`src/rtl/ra_writer_pkg.sv`:
```
// Shared Region Array definitions: control-word bit positions, marker words, list indices,
// OPB sizing and the writer FSM state type.
package ra_writer_pkg;

  localparam int unsigned NumLists = 5;
  localparam int unsigned ListO    = 0;
  localparam int unsigned ListPt   = 4;

  localparam int unsigned CtrlLastBit  = 31;
  localparam int unsigned CtrlZclrBit  = 30;
  localparam int unsigned CtrlFlushBit = 28;

  localparam logic [31:0] RaPtrUnused = 32'h8000_0000;
  localparam logic [31:0] OlEolWord   = 32'hF000_0000;

  typedef enum logic [2:0] {
    StIdle,
    StSetup,
    StCtrl,
    StPtr,
    StOlInit,
    StNext,
    StDone
  } state_e;

  // n = 1..3 gives 32/64/128 bytes; n = 0 means the list is off and is gated by the caller.
  function automatic logic [23:0] opb_bytes(input logic [1:0] n);
    return 24'd16 << n;
  endfunction

endpackage

```
`src/rtl/ra_writer.sv`:
```
// Region Array writer: one control word plus 4 (v1) or 5 (v2) list pointers per tile.
// Optional feature: define RA_WRITER_OL_INIT_EN to seed each enabled OPB with an EOL link word.
module ra_writer
  import ra_writer_pkg::*;
(
  input  logic        clock,
  input  logic        reset_n,
  input  logic        ra_gen_trig,
  input  logic [31:0] REGION_BASE,
  input  logic [31:0] OL_BASE,
  input  logic [31:0] TA_ALLOC_CTRL,
  input  logic [31:0] FPU_PARAM_CFG,
  input  logic [5:0]  tiles_x_m1,
  input  logic [5:0]  tiles_y_m1,
  input  logic        zclear_flag,
  output logic        ra_vram_wr,
  output logic [23:0] ra_vram_addr,
  output logic [31:0] ra_vram_dout,
  input  logic        ra_vram_wait,
  output logic        ra_gen_busy,
  output logic        ra_gen_done,
  output logic [12:0] ra_entry_cnt
);

  state_e                     state_q, state_d;
  logic [2:0]                 li_q, li_d;
  logic [23:0]                sum_q, sum_d;
  logic [NumLists-1:0][23:0]  ptr_q, ptr_d;
  logic [NumLists-1:0][1:0]   opb_q, opb_d;
  logic                       v2_q, v2_d;
  logic                       zc_q, zc_d;
  logic [5:0]                 tx_q, tx_d, ty_q, ty_d;
  logic [5:0]                 x_q, x_d, y_q, y_d;
  logic [23:0]                ra_addr_q, ra_addr_d;
  logic [12:0]                cnt_q, cnt_d;
  logic                       busy_q, busy_d;
  logic                       done_q, done_d;
  logic                       wr_q, wr_d;
  logic [23:0]                addr_q, addr_d;
  logic [31:0]                dout_q, dout_d;

  logic [NumLists-1:0] en;
  logic [12:0]         num_tiles;
  logic                accept;
  logic                last_tile;
  logic [3:0]          nxt;
  logic                unused_ok;

  assign unused_ok = ^{REGION_BASE[31:24], OL_BASE[31:24], TA_ALLOC_CTRL[31:18],
                       TA_ALLOC_CTRL[15:14], TA_ALLOC_CTRL[11:10], TA_ALLOC_CTRL[7:6],
                       TA_ALLOC_CTRL[3:2], FPU_PARAM_CFG[31:22], FPU_PARAM_CFG[20:0]};

  // Returns {found, index} of the first enabled list at or above `from`.
  function automatic logic [3:0] next_en(input logic [NumLists-1:0] mask, input logic [2:0] from);
    logic [3:0] r;
    r = '0;
    for (int i = NumLists - 1; i >= 0; i--) begin
      if (i >= int'(from) && mask[i]) r = {1'b1, 3'(i)};
    end
    return r;
  endfunction

  function automatic logic [31:0] ctrl_word(input logic last, input logic zc,
                                            input logic [5:0] x, input logic [5:0] y);
    logic [31:0] w;
    w               = '0;
    w[CtrlLastBit]  = last;
    w[CtrlZclrBit]  = zc;
    w[CtrlFlushBit] = 1'b0;
    w[13:8]         = y;
    w[7:2]          = x;
    return w;
  endfunction

  always_comb begin
    for (int l = 0; l < NumLists; l++) en[l] = |opb_q[l];
  end

  assign num_tiles = (13'(tx_q) + 13'd1) * (13'(ty_q) + 13'd1);
  assign accept    = wr_q && !ra_vram_wait;
  assign last_tile = (x_q == tx_q) && (y_q == ty_q);

  always_comb begin
    state_d   = state_q;
    li_d      = li_q;
    sum_d     = sum_q;
    ptr_d     = ptr_q;
    opb_d     = opb_q;
    v2_d      = v2_q;
    zc_d      = zc_q;
    tx_d      = tx_q;
    ty_d      = ty_q;
    x_d       = x_q;
    y_d       = y_q;
    ra_addr_d = ra_addr_q;
    cnt_d     = cnt_q;
    busy_d    = busy_q;
    done_d    = 1'b0;
    nxt       = '0;

    unique case (state_q)
      StIdle: begin
        if (ra_gen_trig) begin
          for (int l = 0; l < NumLists; l++) opb_d[l] = TA_ALLOC_CTRL[4*l +: 2];
          v2_d      = FPU_PARAM_CFG[21];
          zc_d      = zclear_flag;
          tx_d      = tiles_x_m1;
          ty_d      = tiles_y_m1;
          ra_addr_d = REGION_BASE[23:0];
          sum_d     = OL_BASE[23:0];
          li_d      = 3'(ListO);
          x_d       = '0;
          y_d       = '0;
          cnt_d     = '0;
          busy_d    = 1'b1;
          state_d   = StSetup;
        end
      end
      // One list per cycle: its OPB area starts at the running sum of the earlier areas.
      StSetup: begin
        ptr_d[li_q] = sum_q;
        if (en[li_q]) sum_d = sum_q + (24'(num_tiles) << (3'd4 + {1'b0, opb_q[li_q]}));
        if (li_q == 3'(ListPt)) begin
          li_d    = 3'(ListO);
          state_d = StCtrl;
        end else begin
          li_d = li_q + 3'd1;
        end
      end
      StCtrl: begin
        if (accept) begin
          ra_addr_d = ra_addr_q + 24'd4;
          li_d      = 3'(ListO);
          state_d   = StPtr;
        end
      end
      StPtr: begin
        if (accept) begin
          ra_addr_d = ra_addr_q + 24'd4;
          if (li_q == (v2_q ? 3'd4 : 3'd3)) begin
`ifdef RA_WRITER_OL_INIT_EN
            nxt = next_en(en, 3'd0);
            if (nxt[3]) begin
              li_d    = nxt[2:0];
              state_d = StOlInit;
            end else begin
              state_d = StNext;
            end
`else
            state_d = StNext;
`endif
          end else begin
            li_d = li_q + 3'd1;
          end
        end
      end
      StOlInit: begin
        if (accept) begin
          nxt = next_en(en, li_q + 3'd1);
          if (nxt[3]) li_d = nxt[2:0];
          else        state_d = StNext;
        end
      end
      StNext: begin
        cnt_d = cnt_q + 13'd1;
        for (int l = 0; l < NumLists; l++) begin
          if (en[l]) ptr_d[l] = ptr_q[l] + opb_bytes(opb_q[l]);
        end
        if (last_tile) begin
          done_d  = 1'b1;
          state_d = StDone;
        end else begin
          if (x_q == tx_q) begin
            x_d = '0;
            y_d = y_q + 6'd1;
          end else begin
            x_d = x_q + 6'd1;
          end
          state_d = StCtrl;
        end
      end
      StDone: begin
        busy_d  = 1'b0;
        state_d = StIdle;
      end
      default: state_d = StIdle;
    endcase

    // Write port is registered: present the word belonging to the state being entered.
    wr_d   = 1'b0;
    addr_d = '0;
    dout_d = '0;
    unique case (state_d)
      StCtrl: begin
        wr_d   = 1'b1;
        addr_d = ra_addr_d;
        dout_d = ctrl_word((x_d == tx_d) && (y_d == ty_d), zc_d, x_d, y_d);
      end
      StPtr: begin
        wr_d   = 1'b1;
        addr_d = ra_addr_d;
        dout_d = en[li_d] ? {8'h00, ptr_d[li_d]} : RaPtrUnused;
      end
      StOlInit: begin
        wr_d   = 1'b1;
        addr_d = ptr_d[li_d];
        dout_d = OlEolWord;
      end
      default: ;
    endcase
  end

  always_ff @(posedge clock or negedge reset_n) begin
    if (!reset_n) begin
      state_q   <= StIdle;
      li_q      <= '0;
      sum_q     <= '0;
      ptr_q     <= '0;
      opb_q     <= '0;
      v2_q      <= 1'b0;
      zc_q      <= 1'b0;
      tx_q      <= '0;
      ty_q      <= '0;
      x_q       <= '0;
      y_q       <= '0;
      ra_addr_q <= '0;
      cnt_q     <= '0;
      busy_q    <= 1'b0;
      done_q    <= 1'b0;
      wr_q      <= 1'b0;
      addr_q    <= '0;
      dout_q    <= '0;
    end else begin
      state_q   <= state_d;
      li_q      <= li_d;
      sum_q     <= sum_d;
      ptr_q     <= ptr_d;
      opb_q     <= opb_d;
      v2_q      <= v2_d;
      zc_q      <= zc_d;
      tx_q      <= tx_d;
      ty_q      <= ty_d;
      x_q       <= x_d;
      y_q       <= y_d;
      ra_addr_q <= ra_addr_d;
      cnt_q     <= cnt_d;
      busy_q    <= busy_d;
      done_q    <= done_d;
      wr_q      <= wr_d;
      addr_q    <= addr_d;
      dout_q    <= dout_d;
    end
  end

  assign ra_vram_wr   = wr_q;
  assign ra_vram_addr = addr_q;
  assign ra_vram_dout = dout_q;
  assign ra_gen_busy  = busy_q;
  assign ra_gen_done  = done_q;
  assign ra_entry_cnt = cnt_q;

endmodule

```
`config.mk`:
```
export PLATFORM = asap7
export DESIGN_NAME = ra_writer
export DESIGN_NICKNAME = d
export VERILOG_FILES = /design/src/rtl/ra_writer_pkg.sv /design/src/rtl/ra_writer.sv
export SDC_FILE = /design/constraint.sdc
export NUM_CORES = 1
export LEC_CHECK = 0
export BUFFER_PORTS_ARGS = -buffer_cell BUFx2_ASAP7_75t_R
export CAP_MARGIN = 20
export CORE_AREA = 1 1 27.8 28
export CORNER = BC
export DETAILED_ROUTE_END_ITERATION = 12
export DIE_AREA = 0 0 28.8 29
export GPL_TIMING_DRIVEN = 0
export HOLD_SLACK_MARGIN = 2.0
export PLACE_DENSITY = 0.69
export SETUP_SLACK_MARGIN = 2.0
export SYNTH_ARGS = -nofsm -noshare
export SYNTH_HDL_FRONTEND = slang
export SYNTH_SLANG_ARGS = --single-unit
```
`constraint.sdc`:
```
# times in ps, capacitances in fF
create_clock -name clock -period 1460 [get_ports clock]
set_input_delay 365 -clock clock [delete_from_list [all_inputs] [get_ports clock]]
set_output_delay 365 -clock clock [all_outputs]
set_load 5 [all_outputs]
```
# Yosys cells after proc, flatten, opt, wreduce, memory -nomap -nowiden

Index checks and enable logic that the tools add are counted.

Equal/unequal tests: 17
Reduce and logical (&&, ||, !) cells: 26
Order comparisons: 8
$mul: 1
Mux-type cells: 72
$add $sub $neg: 14
Shifts and indexed selects: 6

Operator list:

| kind                    | number |
|---|---|
| $mux W24                | 11 |
| $pmux W120 S2           | 1 |
| $add A24 B24 Y24        | 6 |
| $pmux W24 S2            | 3 |
| $bwmux W120             | 1 |
| $shl A5 B2 Y24 const A  | 5 |
| $pmux W32 S3            | 1 |
| $bmux W24 S3            | 1 |
| $demux W24 S3           | 1 |
| $mux W6                 | 10 |
| $mux W3                 | 16 |
| $mux W32                | 1 |
| $mux W4                 | 7 |
| $pmux W13 S2            | 1 |
| $add A24 B3 Y24 const B | 1 |
| $eq A6 B6 Y1            | 4 |
| $pmux W6 S2             | 2 |
| $shl A13 B3 Y24         | 1 |
| $pmux W3 S6             | 1 |
| $eq A3 B3 Y1 const B    | 5 |
| $pmux W3 S5             | 1 |
| $add A6 B1 Y7 const B   | 2 |
| $reduce_or A2 Y1        | 7 |
| $add A13 B1 Y13 const B | 1 |
| other kinds (26)        | 54 |

Input port bits: 145
Register bits: 282
Word-level logic and storage cells: 170

# Depth between registers and ports, before layout

Gate-level depths: netlist of the first run.

Depth in word-level cells: 17
Gate-level depth with buffers: 32
Gate-level depth less buffers: 31

# Worst setup path before layout of the first run

Ideal clock, no wire load.

Path kind: flip-flop to flip-flop
Start point: register ty_q[1]
End point: register sum_q[21]
Clock period less this slack: 760.9 ps
Library setup time: 5.9 ps
Arrival: 755.0 ps
Required time: 1454.1 ps
Cell stages (with the launch flop): 30
Buffers on the path: 1
Slack: 699.1 ps
Cells stage by stage: DFFASRHQNx1 BUFx2 OR3x1 XOR2x2 AND2x2 FAx1 XOR2x2 FAx1 INVx1 FAx1 INVx1 FAx1 AND2x2 AO21x1 AND2x2 AO21x1 FAx1 INVx1 FAx1 INVx1 MAJx2 MAJx2 MAJx2 OA211x2 OR4x1 AND4x1 OR3x1 MAJx2 OR3x1 OA211x2

Cells in the longest elaborated chain, start to end: 6

Ends and longest elaborated chain:

| element                  | RTL line         | source |
|---|---|---|
| start: declaration       | ra_writer.sv:32  | `logic [5:0] tx_q, tx_d, ty_q, ty_d;` |
| start signal: assignment | ra_writer.sv:242 | `ty_q <= ty_d;` |
| $add A6 B1 Y7            | ra_writer.sv:79  | `assign num_tiles = (13'(tx_q) + 13'd1) * (13'(ty_q) + 13'd1);` |
| $mul A7 B7 Y13           | ra_writer.sv:79  |  |
| $shl A13 B3 Y24          | ra_writer.sv:122 | `if (en[li_q]) sum_d = sum_q + (24'(num_tiles) << (3'd4 + {1'b0, opb_q[li_q]}));` |
| $add A24 B24 Y24         | ra_writer.sv:122 |  |
| $mux W24                 | ra_writer.sv:122 |  |
| $pmux W24 S2             | ra_writer.sv:101 | `unique case (state_q)` |
| end signal: assignment   | ra_writer.sv:236 | `sum_q <= sum_d;` |
| end: declaration         | ra_writer.sv:27  | `logic [23:0] sum_q, sum_d;` |

No other way between the ends. The select of a mux whose other input is x is not followed.
A chain may end at the register's enable or synchronous reset.

# Worst setup path in the final report of the first run

Start point: register tx_q[2]
End point: register sum_q[21]

Cells in the longest elaborated chain, start to end: 6

Ends and longest elaborated chain:

| element                  | RTL line         | source |
|---|---|---|
| start: declaration       | ra_writer.sv:32  |  |
| start signal: assignment | ra_writer.sv:241 | `tx_q <= tx_d;` |
| $add A6 B1 Y7            | ra_writer.sv:79  |  |
| $mul A7 B7 Y13           | ra_writer.sv:79  |  |
| $shl A13 B3 Y24          | ra_writer.sv:122 |  |
| $add A24 B24 Y24         | ra_writer.sv:122 |  |
| $mux W24                 | ra_writer.sv:122 |  |
| $pmux W24 S2             | ra_writer.sv:101 |  |

No other way between the ends. The select of a mux whose other input is x is not followed.

==> metrics.yaml, run 1 <==
area_growth_pct: 13.2
io_pins: 217
dpl.hpwl_um: 6580
preCtsSetupSlack_ps: 652
path_clk_slew_ps: 14
synth_ff_type: "DFFASRHQNx1"
synth.avg_cell_area_um2: 0.131
core_um2: 714
syn_inst: 2168
ys_types: 44
cts_buffers: 17
firstDrtPassIters: 4
post-route-period-util_pct: 55.8
cts_hold_buf: 0
yosys_warnings: 1
clk_latency_ps: 68
cpMaxStageDelayCell: "FAx1"
synth_seq_cells: 277
arrival_ps: 878
hold_path.class: "reg2reg"
cpMostUsedCell: "FAx1"
cts-resized-gates: 0
synth_top_area_share_pct: 36.9
tightestPinTransition_ps: 257
hold_viol_final: 0
fin_tns_setup_ps: 0
fmax_mhz: 1230
ant_nets: 0
cp-end-kind: "register"
cts_tree: "built"
status: "finished clean"
wl_m3_um: 4080
vias: 23879
route.m4.wl_um: 1390
finalHoldWorstSlack_ps: 37.6
start_util_pct: 39.9
nNetsFinal: 2787
die_w_um: 28.8
drc_errors: 0
rsz0062_at_grt: "false"
drt-m2-wl_um: 2770
slew_violations: 0
max-cap-violations: 0
postCtsSetupBuffers: 0
cp_max_fo: 10
port_buffers: 143
die_area_um2: 835
htreeDepth: 1
syn_area_um2: 285
cp-start-kind: "register"
row_count: 99
synthTopCellsByCount: "DFFASRHQNx1, INVx1, AO21x1"
grt_pass1_wl_um: 12300
cts.path.max_buffers: 3
via_per_inst: 8.32
wirelength_um: 8520
gp_congestion: 0.637
track_usage_pct: 11.8
setup_slack_ps: 646
diodes: 0
setup_viol: 0
yosysTopAreaCell: "DFFASRHQNx1"
drive_gt1_share_pct: 30.9
clock_skew_ps: 7.08
grt_overflow_total: 0
wire_per_inst_um: 2.97
synthArstFlopShare_pct: 100
drtIter0Drc: 672
required_ps: 1524
cts.sinks: 277
first_global_vias: 20557
timing.slew.headroom_pct: 19.6
seq_area_frac_synth_pct: 36.9
synthTopCellsByArea: "DFFASRHQNx1, AO21x1, INVx1"
die_h_um: 29
final_core_util_pct: 45.1
crit_type: "reg2reg"
fin_crit_ps: 814
synth_most_common_cell: "DFFASRHQNx1"
max_stage_delay_ps: 67
cts-root-buf: "BUFx8"
grt_max_degree: 98
==> routing by layer <==
| metal | share of wire, % | global-route usage (%) |
|---|---|---|
| M7 | 0.012 | 0 |
| M6 | 0 | 0 |
| M5 | 3.3 | 2.21 |
| M4 | 16 | 4.07 |
| M3 | 48 | 23.8 |
| M2 | 33 | 27.7 |
==> per-stage QoR <==
step,cells,instance area [µm²]
floorplan,2447,297
global route,2869,322
finish,2869,322
detailed placement,2840,315
global placement,2838,315
CTS,2869,322
==> cells by family after synthesis <==
| family | Yosys count | synth area share (%) |
|---|---|---|
| AOI/OAI and AO/OA | 738 | 28.5 |
| and+or+nand+nor | 599 | 18.9 |
| buffers and inverters | 420 | 8.00 |
| DFF | 277 | 36.9 |
| xor gates and xnor gates | 85 | 4.79 |
| adders and majority gates | 47 | 2.96 |
| other | 2 | 0.0307 |
==> cell usage in the layout, fill, tap and decap left out, drive strengths merged, types with 50 or more instances in the layout <==
master / n
OAI21: 61
OR2: 72
NOR2: 50
AO21: 272
OR3: 109
INV: 276
OA21: 110
AND2: 120
AO32: 94
XNOR2: 69
DFFASRHQN: 277
TIEHI: 277
NAND2: 117
AND3: 75
BUF: 317
==> area by class of cell <==
| type | count | area (µm²) |
|---|---|---|
| fill | 3543 | 392 |
| multi-input combinational | 1469 | 157 |
| sequential | 277 | 105 |
| tie | 281 | 12.3 |
| inverter | 275 | 12.0 |
| timing repair buffer | 145 | 11.1 |
| buffer | 145 | 10.8 |
| tap | 248 | 7.23 |
| clock buffer | 27 | 6.53 |
| clock inverter | 2 | 0.394 |
==> final timing paths <==
| kind | end | cells past startpoint | startpoint | slack (ps) |
|---|---|---|---|---|
| setup / recovery | sum_q[21] | 28 | tx_q[2] | 646 |
| hold / removal | ptr_q[3] | 1 | ptr_q[3] | 38 |
| setup reg to reg | sum_q[21] | 28 | tx_q[2] | 646 |
| hold reg to reg | ptr_q[3] | 1 | ptr_q[3] | 38 |
| max in group asynchronous | ra_vram_addr[12] | 2 | reset_n | 1036 |
| min in group asynchronous | li_q[1] | 1 | reset_n | 301 |
==> registers in the layout (all words and copies together), names as in the netlist, 3 cells and up <==
signal,flops
ra_entry_cnt,13
li_q,3
ra_vram_addr,24
ra_vram_dout,27
opb_q,10
state_q,3
ra_addr_q,24
ptr_q,120
sum_q,24
y_q,6
tx_q,6
x_q,6
ty_q,6
==> critical path: cells and delay by family, from the launching register on <==
kind	cells	cell delay (ps)
buf+inv	4	64
xor+xnor	2	75
flops	1	61
simple gates	8	191
compound gates	4	86
fa+ha+maj	10	326
Power of run 1 is not shown: default switching activity piles up to over one toggle a cycle in this logic, so the estimate is an artifact.
==> inputs of run 2 (changes only) <==
- ABC_AREA: unset -> 1
- CORE_AREA: 1 1 27.8 28 -> 1 1 27.9 28.1
- DIE_AREA: 0 0 28.8 29 -> 0 0 28.9 29.1
- PLACE_DENSITY: 0.69 -> 0.71
- clock period: 1460 -> 690 ps (I/O delays scaled with it)
==> run 2 against run 1 <==
  * Critical path depth rose by 1
  * Cell count rose by 3.0%
  * First-iteration DRC count rose by 1.3%
  * Critical path type unchanged
  * Highest routed layer is now M6
  * Worst setup slack got worse by 620 ps
  * Largest cell class unchanged
  * Non-clock buffer count fell by 1
==> metrics.yaml, run 2 <==
fmax_mhz: 1500  # was 1230 MHz
via_per_inst: 7.77  # was 8.32
post-route-period-util_pct: 96.5  # was 55.8%
final_cell_mix: "INVx1, DFFASRHQNx1, TIEHIx1"  # was BUFx2, DFFASRHQNx1, TIEHIx1
syn_inst: 2234  # was 2,168
area_growth_pct: 13.9  # was 13.2%
cp-end-kind: "register"  # unchanged
fin_crit_ps: 666  # was 814 ps
htreeDepth: 1  # unchanged
fillers: 3632  # was 3,543
synth_seq_cells: 277  # unchanged
seq_area_frac_synth_pct: 36.7  # was 36.9%
drive_gt1_share_pct: 21.9  # was 30.9%
setup_viol: 0  # unchanged
crit_family: "simple AND/OR/NAND/NOR gates"  # was adder cells
grt_overflow_total: 0  # unchanged
diodes: 0  # unchanged
core_um2: 725  # was 714 µm²
yosys_warnings: 1  # unchanged
max_stage_delay_ps: 56  # was 67 ps
synthTopCellsByCount: "INVx1, DFFASRHQNx1, AO21x1"  # was DFFASRHQNx1, INVx1, AO21x1
required_ps: 744  # was 1524 ps
fin_tns_setup_ps: 0  # unchanged
rsz0062_at_grt: "false"  # unchanged
synthAdderAreaFrac_pct: 2.26  # was 2.96%
cts.sinks: 277  # unchanged
row_count: 100  # was 99
path_clk_slew_ps: 18  # was 14 ps
grt_max_degree: 76  # was 98
syn_area_um2: 286  # was 285 µm²
cp-start-kind: "register"  # unchanged
firstDrtPassIters: 7  # was 4
cpMaxStageDelayCell: "DFFASRHQNx1"  # was FAx1
yosysTopAreaCell: "DFFASRHQNx1"  # unchanged
largest_reg_flops: 120  # unchanged
wirelength_um: 8040  # was 8520 µm
synth-xor-area-share_pct: 4.99  # was 4.79%
die_area_um2: 841  # was 835 µm²
cts.path.max_buffers: 3  # unchanged
nNetsFinal: 2869  # was 2,787
vias: 22959  # was 23,879
first_global_vias: 20727  # was 20,557
ant_nets: 0  # unchanged
drc_errors: 0  # unchanged
clock_skew_ps: 7.87  # was 7.08 ps
hold_path.class: "reg2reg"  # unchanged
cp_max_fo: 5  # was 10
start_util_pct: 39.5  # was 39.9%
ys_types: 45  # was 44
slew_violations: 0  # unchanged
synth_top_area_share_pct: 36.7  # was 36.9%
cts_hold_buf: 0  # unchanged
synthTopCellsByArea: "DFFASRHQNx1, AO21x1, INVx1"  # unchanged
grt_pass1_wl_um: 11800  # was 12,300 µm
synth.avg_cell_area_um2: 0.128  # was 0.131 µm²
io_pins: 217  # unchanged
clk_latency_ps: 69  # was 68 ps
synth_ff_type: "DFFASRHQNx1"  # unchanged
arrival_ps: 719  # was 878 ps
path_buf_inv: 4  # unchanged
die_w_um: 28.9  # was 28.8 µm
cts_buffers: 17  # unchanged
layout.cells.most_common: "INVx1"  # was BUFx2
tightestPinTransition_ps: 200  # was 257 ps
synth_most_common_cell: "INVx1"  # was DFFASRHQNx1
die_h_um: 29.1  # was 29 µm
drtIter0Drc: 681  # was 672
gp_congestion: 0.640  # was 0.637
hold_viol_final: 0  # unchanged
synth-simple-area-share_pct: 19.1  # was 18.9%
cts-root-buf: "BUFx8"  # unchanged
synth_compound_area_share_pct: 27.2  # was 28.5%
synth_comb_area_leader: "compound AO/OA/AOI/OAI gates"  # unchanged
crit_type: "reg2reg"  # unchanged
largest_register: "ptr_q"  # unchanged
dpl.hpwl_um: 6380  # was 6580 µm
max-cap-violations: 0  # unchanged
cts_tree: "built"  # unchanged
track_usage_pct: 11.2  # was 11.8%
status: "finished clean"  # unchanged
wire_per_inst_um: 2.72  # was 2.97 µm
timing.slew.headroom_pct: 37.4  # was 19.6%
synthArstFlopShare_pct: 100  # unchanged
port_buffers: 142  # was 143
==> run 2: cell count changes in the layout (fill, tap and decap cells not counted), moves of 18 or more <==
cell,previous run,this run
AND2x2,120,82
AND3x1,75,139
AO221x1,23,70
AOI21x1,36,54
AOI22x1,18,47
BUFx2,285,267
INVx1,275,408
NOR2x1,50,193
OA211x2,43,7
OA21x2,110,63
OR2x2,72,1
OR3x1,108,6
XNOR2x2,67,15
XOR2x2,16,74
==> run 2: kinds of logic after synthesis <==
family | after synthesis
buffers and inverters | 543
adders and majority gates | 32
and+or+nand+nor | 588
DFF | 277
other | 2
xor gates and xnor gates | 89
AOI/OAI and AO/OA | 703
==> run 2: final timing paths <==
path	startpoint	endpoint	slack, ps	depth (start not counted)
max	tx_q[1]	sum_q[23]	24	29
min	ptr_q[3]	ptr_q[3]	37	1
max reg2reg	tx_q[1]	sum_q[23]	24	29
min reg2reg	ptr_q[3]	ptr_q[3]	37	1
max in group asynchronous	reset_n	sum_q[14]	480	2
min in group asynchronous	reset_n	ra_vram_addr[7]	101	1
==> run 2: area by class of cell <==
class                           count  area, µm²  share of cell area, %
Tap cell                          251       7.32                   2.25
Timing Repair Buffer              161       12.8                   3.93
Clock buffer                       21       5.79                   1.78
Multi-Input combinational cell   1412        153                   47.1
Tie cell                          281       12.3                   3.78
Clock inverter                      9       1.21                  0.372
Sequential cell                   277        105                   32.3
Buffer                            128       9.46                   2.91
Inverter                          415       18.3                   5.62
==> run 2: repair_timing <==
| action | CTS | global route |
|---|---|---|
| pin swaps | 1 | 14 |
| setup buffers | 1 | 15 |
| gates resized for setup | 0 | 4 |
| setup endpoints to repair | 2 | 10 |
==> run 2: stage by stage <==
stage / utilization (%) / hold WS [ps] / worst slack (ps) / cells / instance area [µm²]
2_1_floorplan: - / 35.1 / 47.2 / 2513 / 298
3_3_place_gp: 43.6 / 35.8 / 6.48 / 2906 / 316
3_5_place_dp: 43.7 / 36.5 / -0.871 / 2909 / 317
4_1_cts: 44.7 / 36.6 / 3.88 / 2940 / 324
5_1_grt: 44.9 / 38.1 / 0.345 / 2955 / 326
6_report: 44.9 / 36.7 / 24.4 / 2955 / 326
==> run 2: worst register-to-register path: cells and delay by family (launching register included) <==
family	cells	stage delay (ps)
AO/OA/AOI/OAI	8	124
XOR/XNOR	3	103
adder cells (fa/ha/maj)	3	133
buffers and inverters	4	54
flip-flops	1	56
AND/OR/NAND/NOR	11	183
==> run 2: routing by layer <==
metal / GRT usage [%] / up-vias / routed length (µm)
M7: 0 / - / 0
M1: - / 8060 / -
M2: 24.7 / 12517 / 2440
M6: 0 / 0 / 10
M4: 2.98 / 283 / 1150
M3: 23.6 / 2089 / 4060
M5: 3.21 / 10 / 381
Power of run 2 is left out for the same reason.
==> inputs of run 3 (changes only) <==
--- a/config.mk
+++ b/config.mk
@@ -6,11 +6,10 @@
 export NUM_CORES = 1
 export LEC_CHECK = 0
-export ABC_AREA = 1
 export BUFFER_PORTS_ARGS = -buffer_cell BUFx2_ASAP7_75t_R
 export CAP_MARGIN = 20
-export CORE_AREA = 1 1 27.9 28.1
+export CORE_AREA = 1 1 27.8 28
 export CORNER = BC
 export DETAILED_ROUTE_END_ITERATION = 12
-export DIE_AREA = 0 0 28.9 29.1
+export DIE_AREA = 0 0 28.8 29
 export GPL_TIMING_DRIVEN = 0
 export HOLD_SLACK_MARGIN = 2.0
==> constraint.sdc (replaced) <==
# times in ps, capacitances in fF
create_clock -name clock -period 690 [get_ports clock]
set_input_delay 34.5 -clock clock [delete_from_list [all_inputs] [get_ports clock]]
set_output_delay 34.5 -clock clock [all_outputs]
set_load 5 [all_outputs]
==> run 3 against run 2 <==
  * The flow now finishes with violations (negative setup slack)
  * Flip-flop and latch count is the same
  * Core utilization grew 2.1 points
  * Global-route usage grew 0.80 points
  * Cell count grew 2.8%
  * Routed wire length grew 7.3%
  * Critical path depth grew 2
  * Count of clock-buffer cells in the layout grew 3
  * Worst setup slack lost 82 ps
  * Clock skew grew 0.62 ps
  * Critical endpoint is now sum_q[21]
==> metrics.yaml, run 3 (synthesis results as in run 1) <==
status: "finished, violations left"  # was finished clean
violations: "negative setup slack"
cts_tree: "built"  # unchanged
cp-end-kind: "register"  # unchanged
dpl.hpwl_um: 6580  # was 6380 µm
nNetsFinal: 2956  # was 2,869
layout.cells.most_common: "BUFx2"  # was INVx1
path_clk_slew_ps: 20  # was 18 ps
fin_crit_ps: 748  # was 666 ps
post-route-period-util_pct: 108  # was 96.5%
cts.path.max_buffers: 3  # unchanged
cts-root-buf: "BUFx8"  # unchanged
ant_nets: 0  # unchanged
cts.sinks: 277  # unchanged
crit_family: "adder cells"  # was simple AND/OR/NAND/NOR gates
die_w_um: 28.8  # was 28.9 µm
grt_pass1_wl_um: 12500  # was 11,800 µm
r2r-end: "sum_q[21]"  # was sum_q[23]
cp-start-kind: "register"  # unchanged
clk_latency_ps: 70  # was 69 ps
cpMaxStageDelayCell: "DFFASRHQNx1"  # unchanged
drtIter0Drc: 742  # was 681
fmax_mhz: 1340  # was 1500 MHz
cp_max_fo: 7  # was 5
area_growth_pct: 17.9  # was 13.9%
tightestPinTransition_ps: 203  # was 200 ps
setup_slack_ps: -57.8  # was 24.4 ps
track_usage_pct: 12.0  # was 11.2%
timing.slew.headroom_pct: 36.7  # was 37.4%
drt-m2-wl_um: 2730  # was 2440 µm
setup_viol: 8  # was 0
first_global_vias: 21692  # was 20,727
path_buf_inv: 6  # was 4
diodes: 0  # unchanged
row_count: 99  # was 100
largest_register: "ptr_q"  # unchanged
cp_num_cells: 31  # was 29
via_per_inst: 8.11  # was 7.77
route.m4.wl_um: 1440  # was 1150 µm
hold_path.class: "in2async"  # was reg2reg
wirelength_um: 8630  # was 8040 µm
die_area_um2: 835  # was 841 µm²
firstDrtPassIters: 4  # was 7
crit_type: "reg2reg"  # unchanged
grt_overflow_total: 0  # unchanged
vias: 24652  # was 22,959
gp_congestion: 0.639  # was 0.640
max_stage_delay_ps: 52  # was 56 ps
reg2reg_slack_ps: -58  # was 24 ps
port_buffers: 143  # was 142
start_util_pct: 39.9  # was 39.5%
drc_errors: 0  # unchanged
grt_max_degree: 103  # was 76
final_cell_mix: "BUFx2, DFFASRHQNx1, TIEHIx1"  # was INVx1, DFFASRHQNx1, TIEHIx1
clock_skew_ps: 8.49  # was 7.87 ps
io_pins: 217  # unchanged
rsz0062_at_grt: "true"  # was false
core_um2: 714  # was 725 µm²
finalHoldWorstSlack_ps: 3.46  # was 36.7 ps
max-cap-violations: 0  # unchanged
r2r.worst_path.cells: 31  # was 29
drive_gt1_share_pct: 35.1  # was 21.9%
fillers: 3491  # was 3,632
wire_per_inst_um: 2.84  # was 2.72 µm
r2r-start: "ty_q[0]"  # was tx_q[1]
arrival_ps: 810  # was 719 ps
slew_violations: 0  # unchanged
htreeDepth: 1  # unchanged
die_h_um: 29  # was 29.1 µm
cts_buffers: 16  # was 17
wl_m3_um: 4180  # was 4060 µm
largest_reg_flops: 120  # unchanged
required_ps: 752  # was 744 ps
hold_viol_final: 0  # unchanged
cpMostUsedCell: "FAx1"
[run 3: changes by cell type in the layout (fill, tap and decap cells not counted), moves of 29 or more]
cell	delta
XNOR2x2	+52
AND2x2	+33
AOI22x1	-29
OA211x2	+36
OR3x1	+101
AO221x1	-47
BUFx2	+141
OA21x2	+47
INVx1	-133
OR2x2	+71
AND3x1	-64
NOR2x1	-143
XOR2x2	-58
[run 3: worst max-delay path by stage]
stage,from,end
after global placement,tx_q[2],sum_q[21]
after detailed placement,tx_q[2],sum_q[21]
after global routing,ty_q[0],sum_q[21]
final,ty_q[0],sum_q[21]
after CTS,ty_q[1],sum_q[21]
after floorplan,tx_q[2],sum_q[21]
[run 3: worst min-delay path: stages]
cell	delay, ps
BUFx2	10
BUFx2	13
BUFx6f	13
BUFx16f	20
[run 3: final cells by class]
cell class	count	area [µm²]	area share, %
Tap cell	248	7.23	2.15
Timing Repair Buffer	315	24.2	7.21
Clock inverter	4	0.321	0.0955
Sequential cell	277	105	31.3
Multi-Input combinational cell	1469	157	46.8
Tie cell	281	12.3	3.66
Buffer	145	11.0	3.27
Inverter	275	12.0	3.58
Clock buffer	24	6.47	1.93
[run 3: metal layers]
metal / vias up / share of wire [%] / track usage (%)
M7: - / 0.046 / 0.0337
M6: 4 / 0.13 / 0
M5: 15 / 3.0 / 2.23
M4: 235 / 17 / 4.15
M3: 2345 / 48 / 24.4
M2: 13594 / 32 / 27.7
M1: 8459 / - / -
[run 3: per-stage QoR]
step	utilization [%]	setup TNS, ps	instance area (µm²)	std cells	setup slack, ps
after detailed placement	44.2	-804	316	2840	-113
final	47.0	-370	336	3038	-57.8
after floorplan	-	-322	297	2447	-56.7
after CTS	46.9	-363	335	3026	-56.2
after global routing	47.0	-551	336	3038	-78.5
after global placement	44.1	-719	315	2838	-103
[run 3: what timing repair did]
action / 4_1_cts / 5_1_grt
hold buffers: 129 / 3
endpoints found under the setup margin: 10 / 10
setup buffers: 29 / 10
pin swaps: 23 / 16
hold endpoints to repair: 158 / 3
Power of run 3 is left out for the same reason.
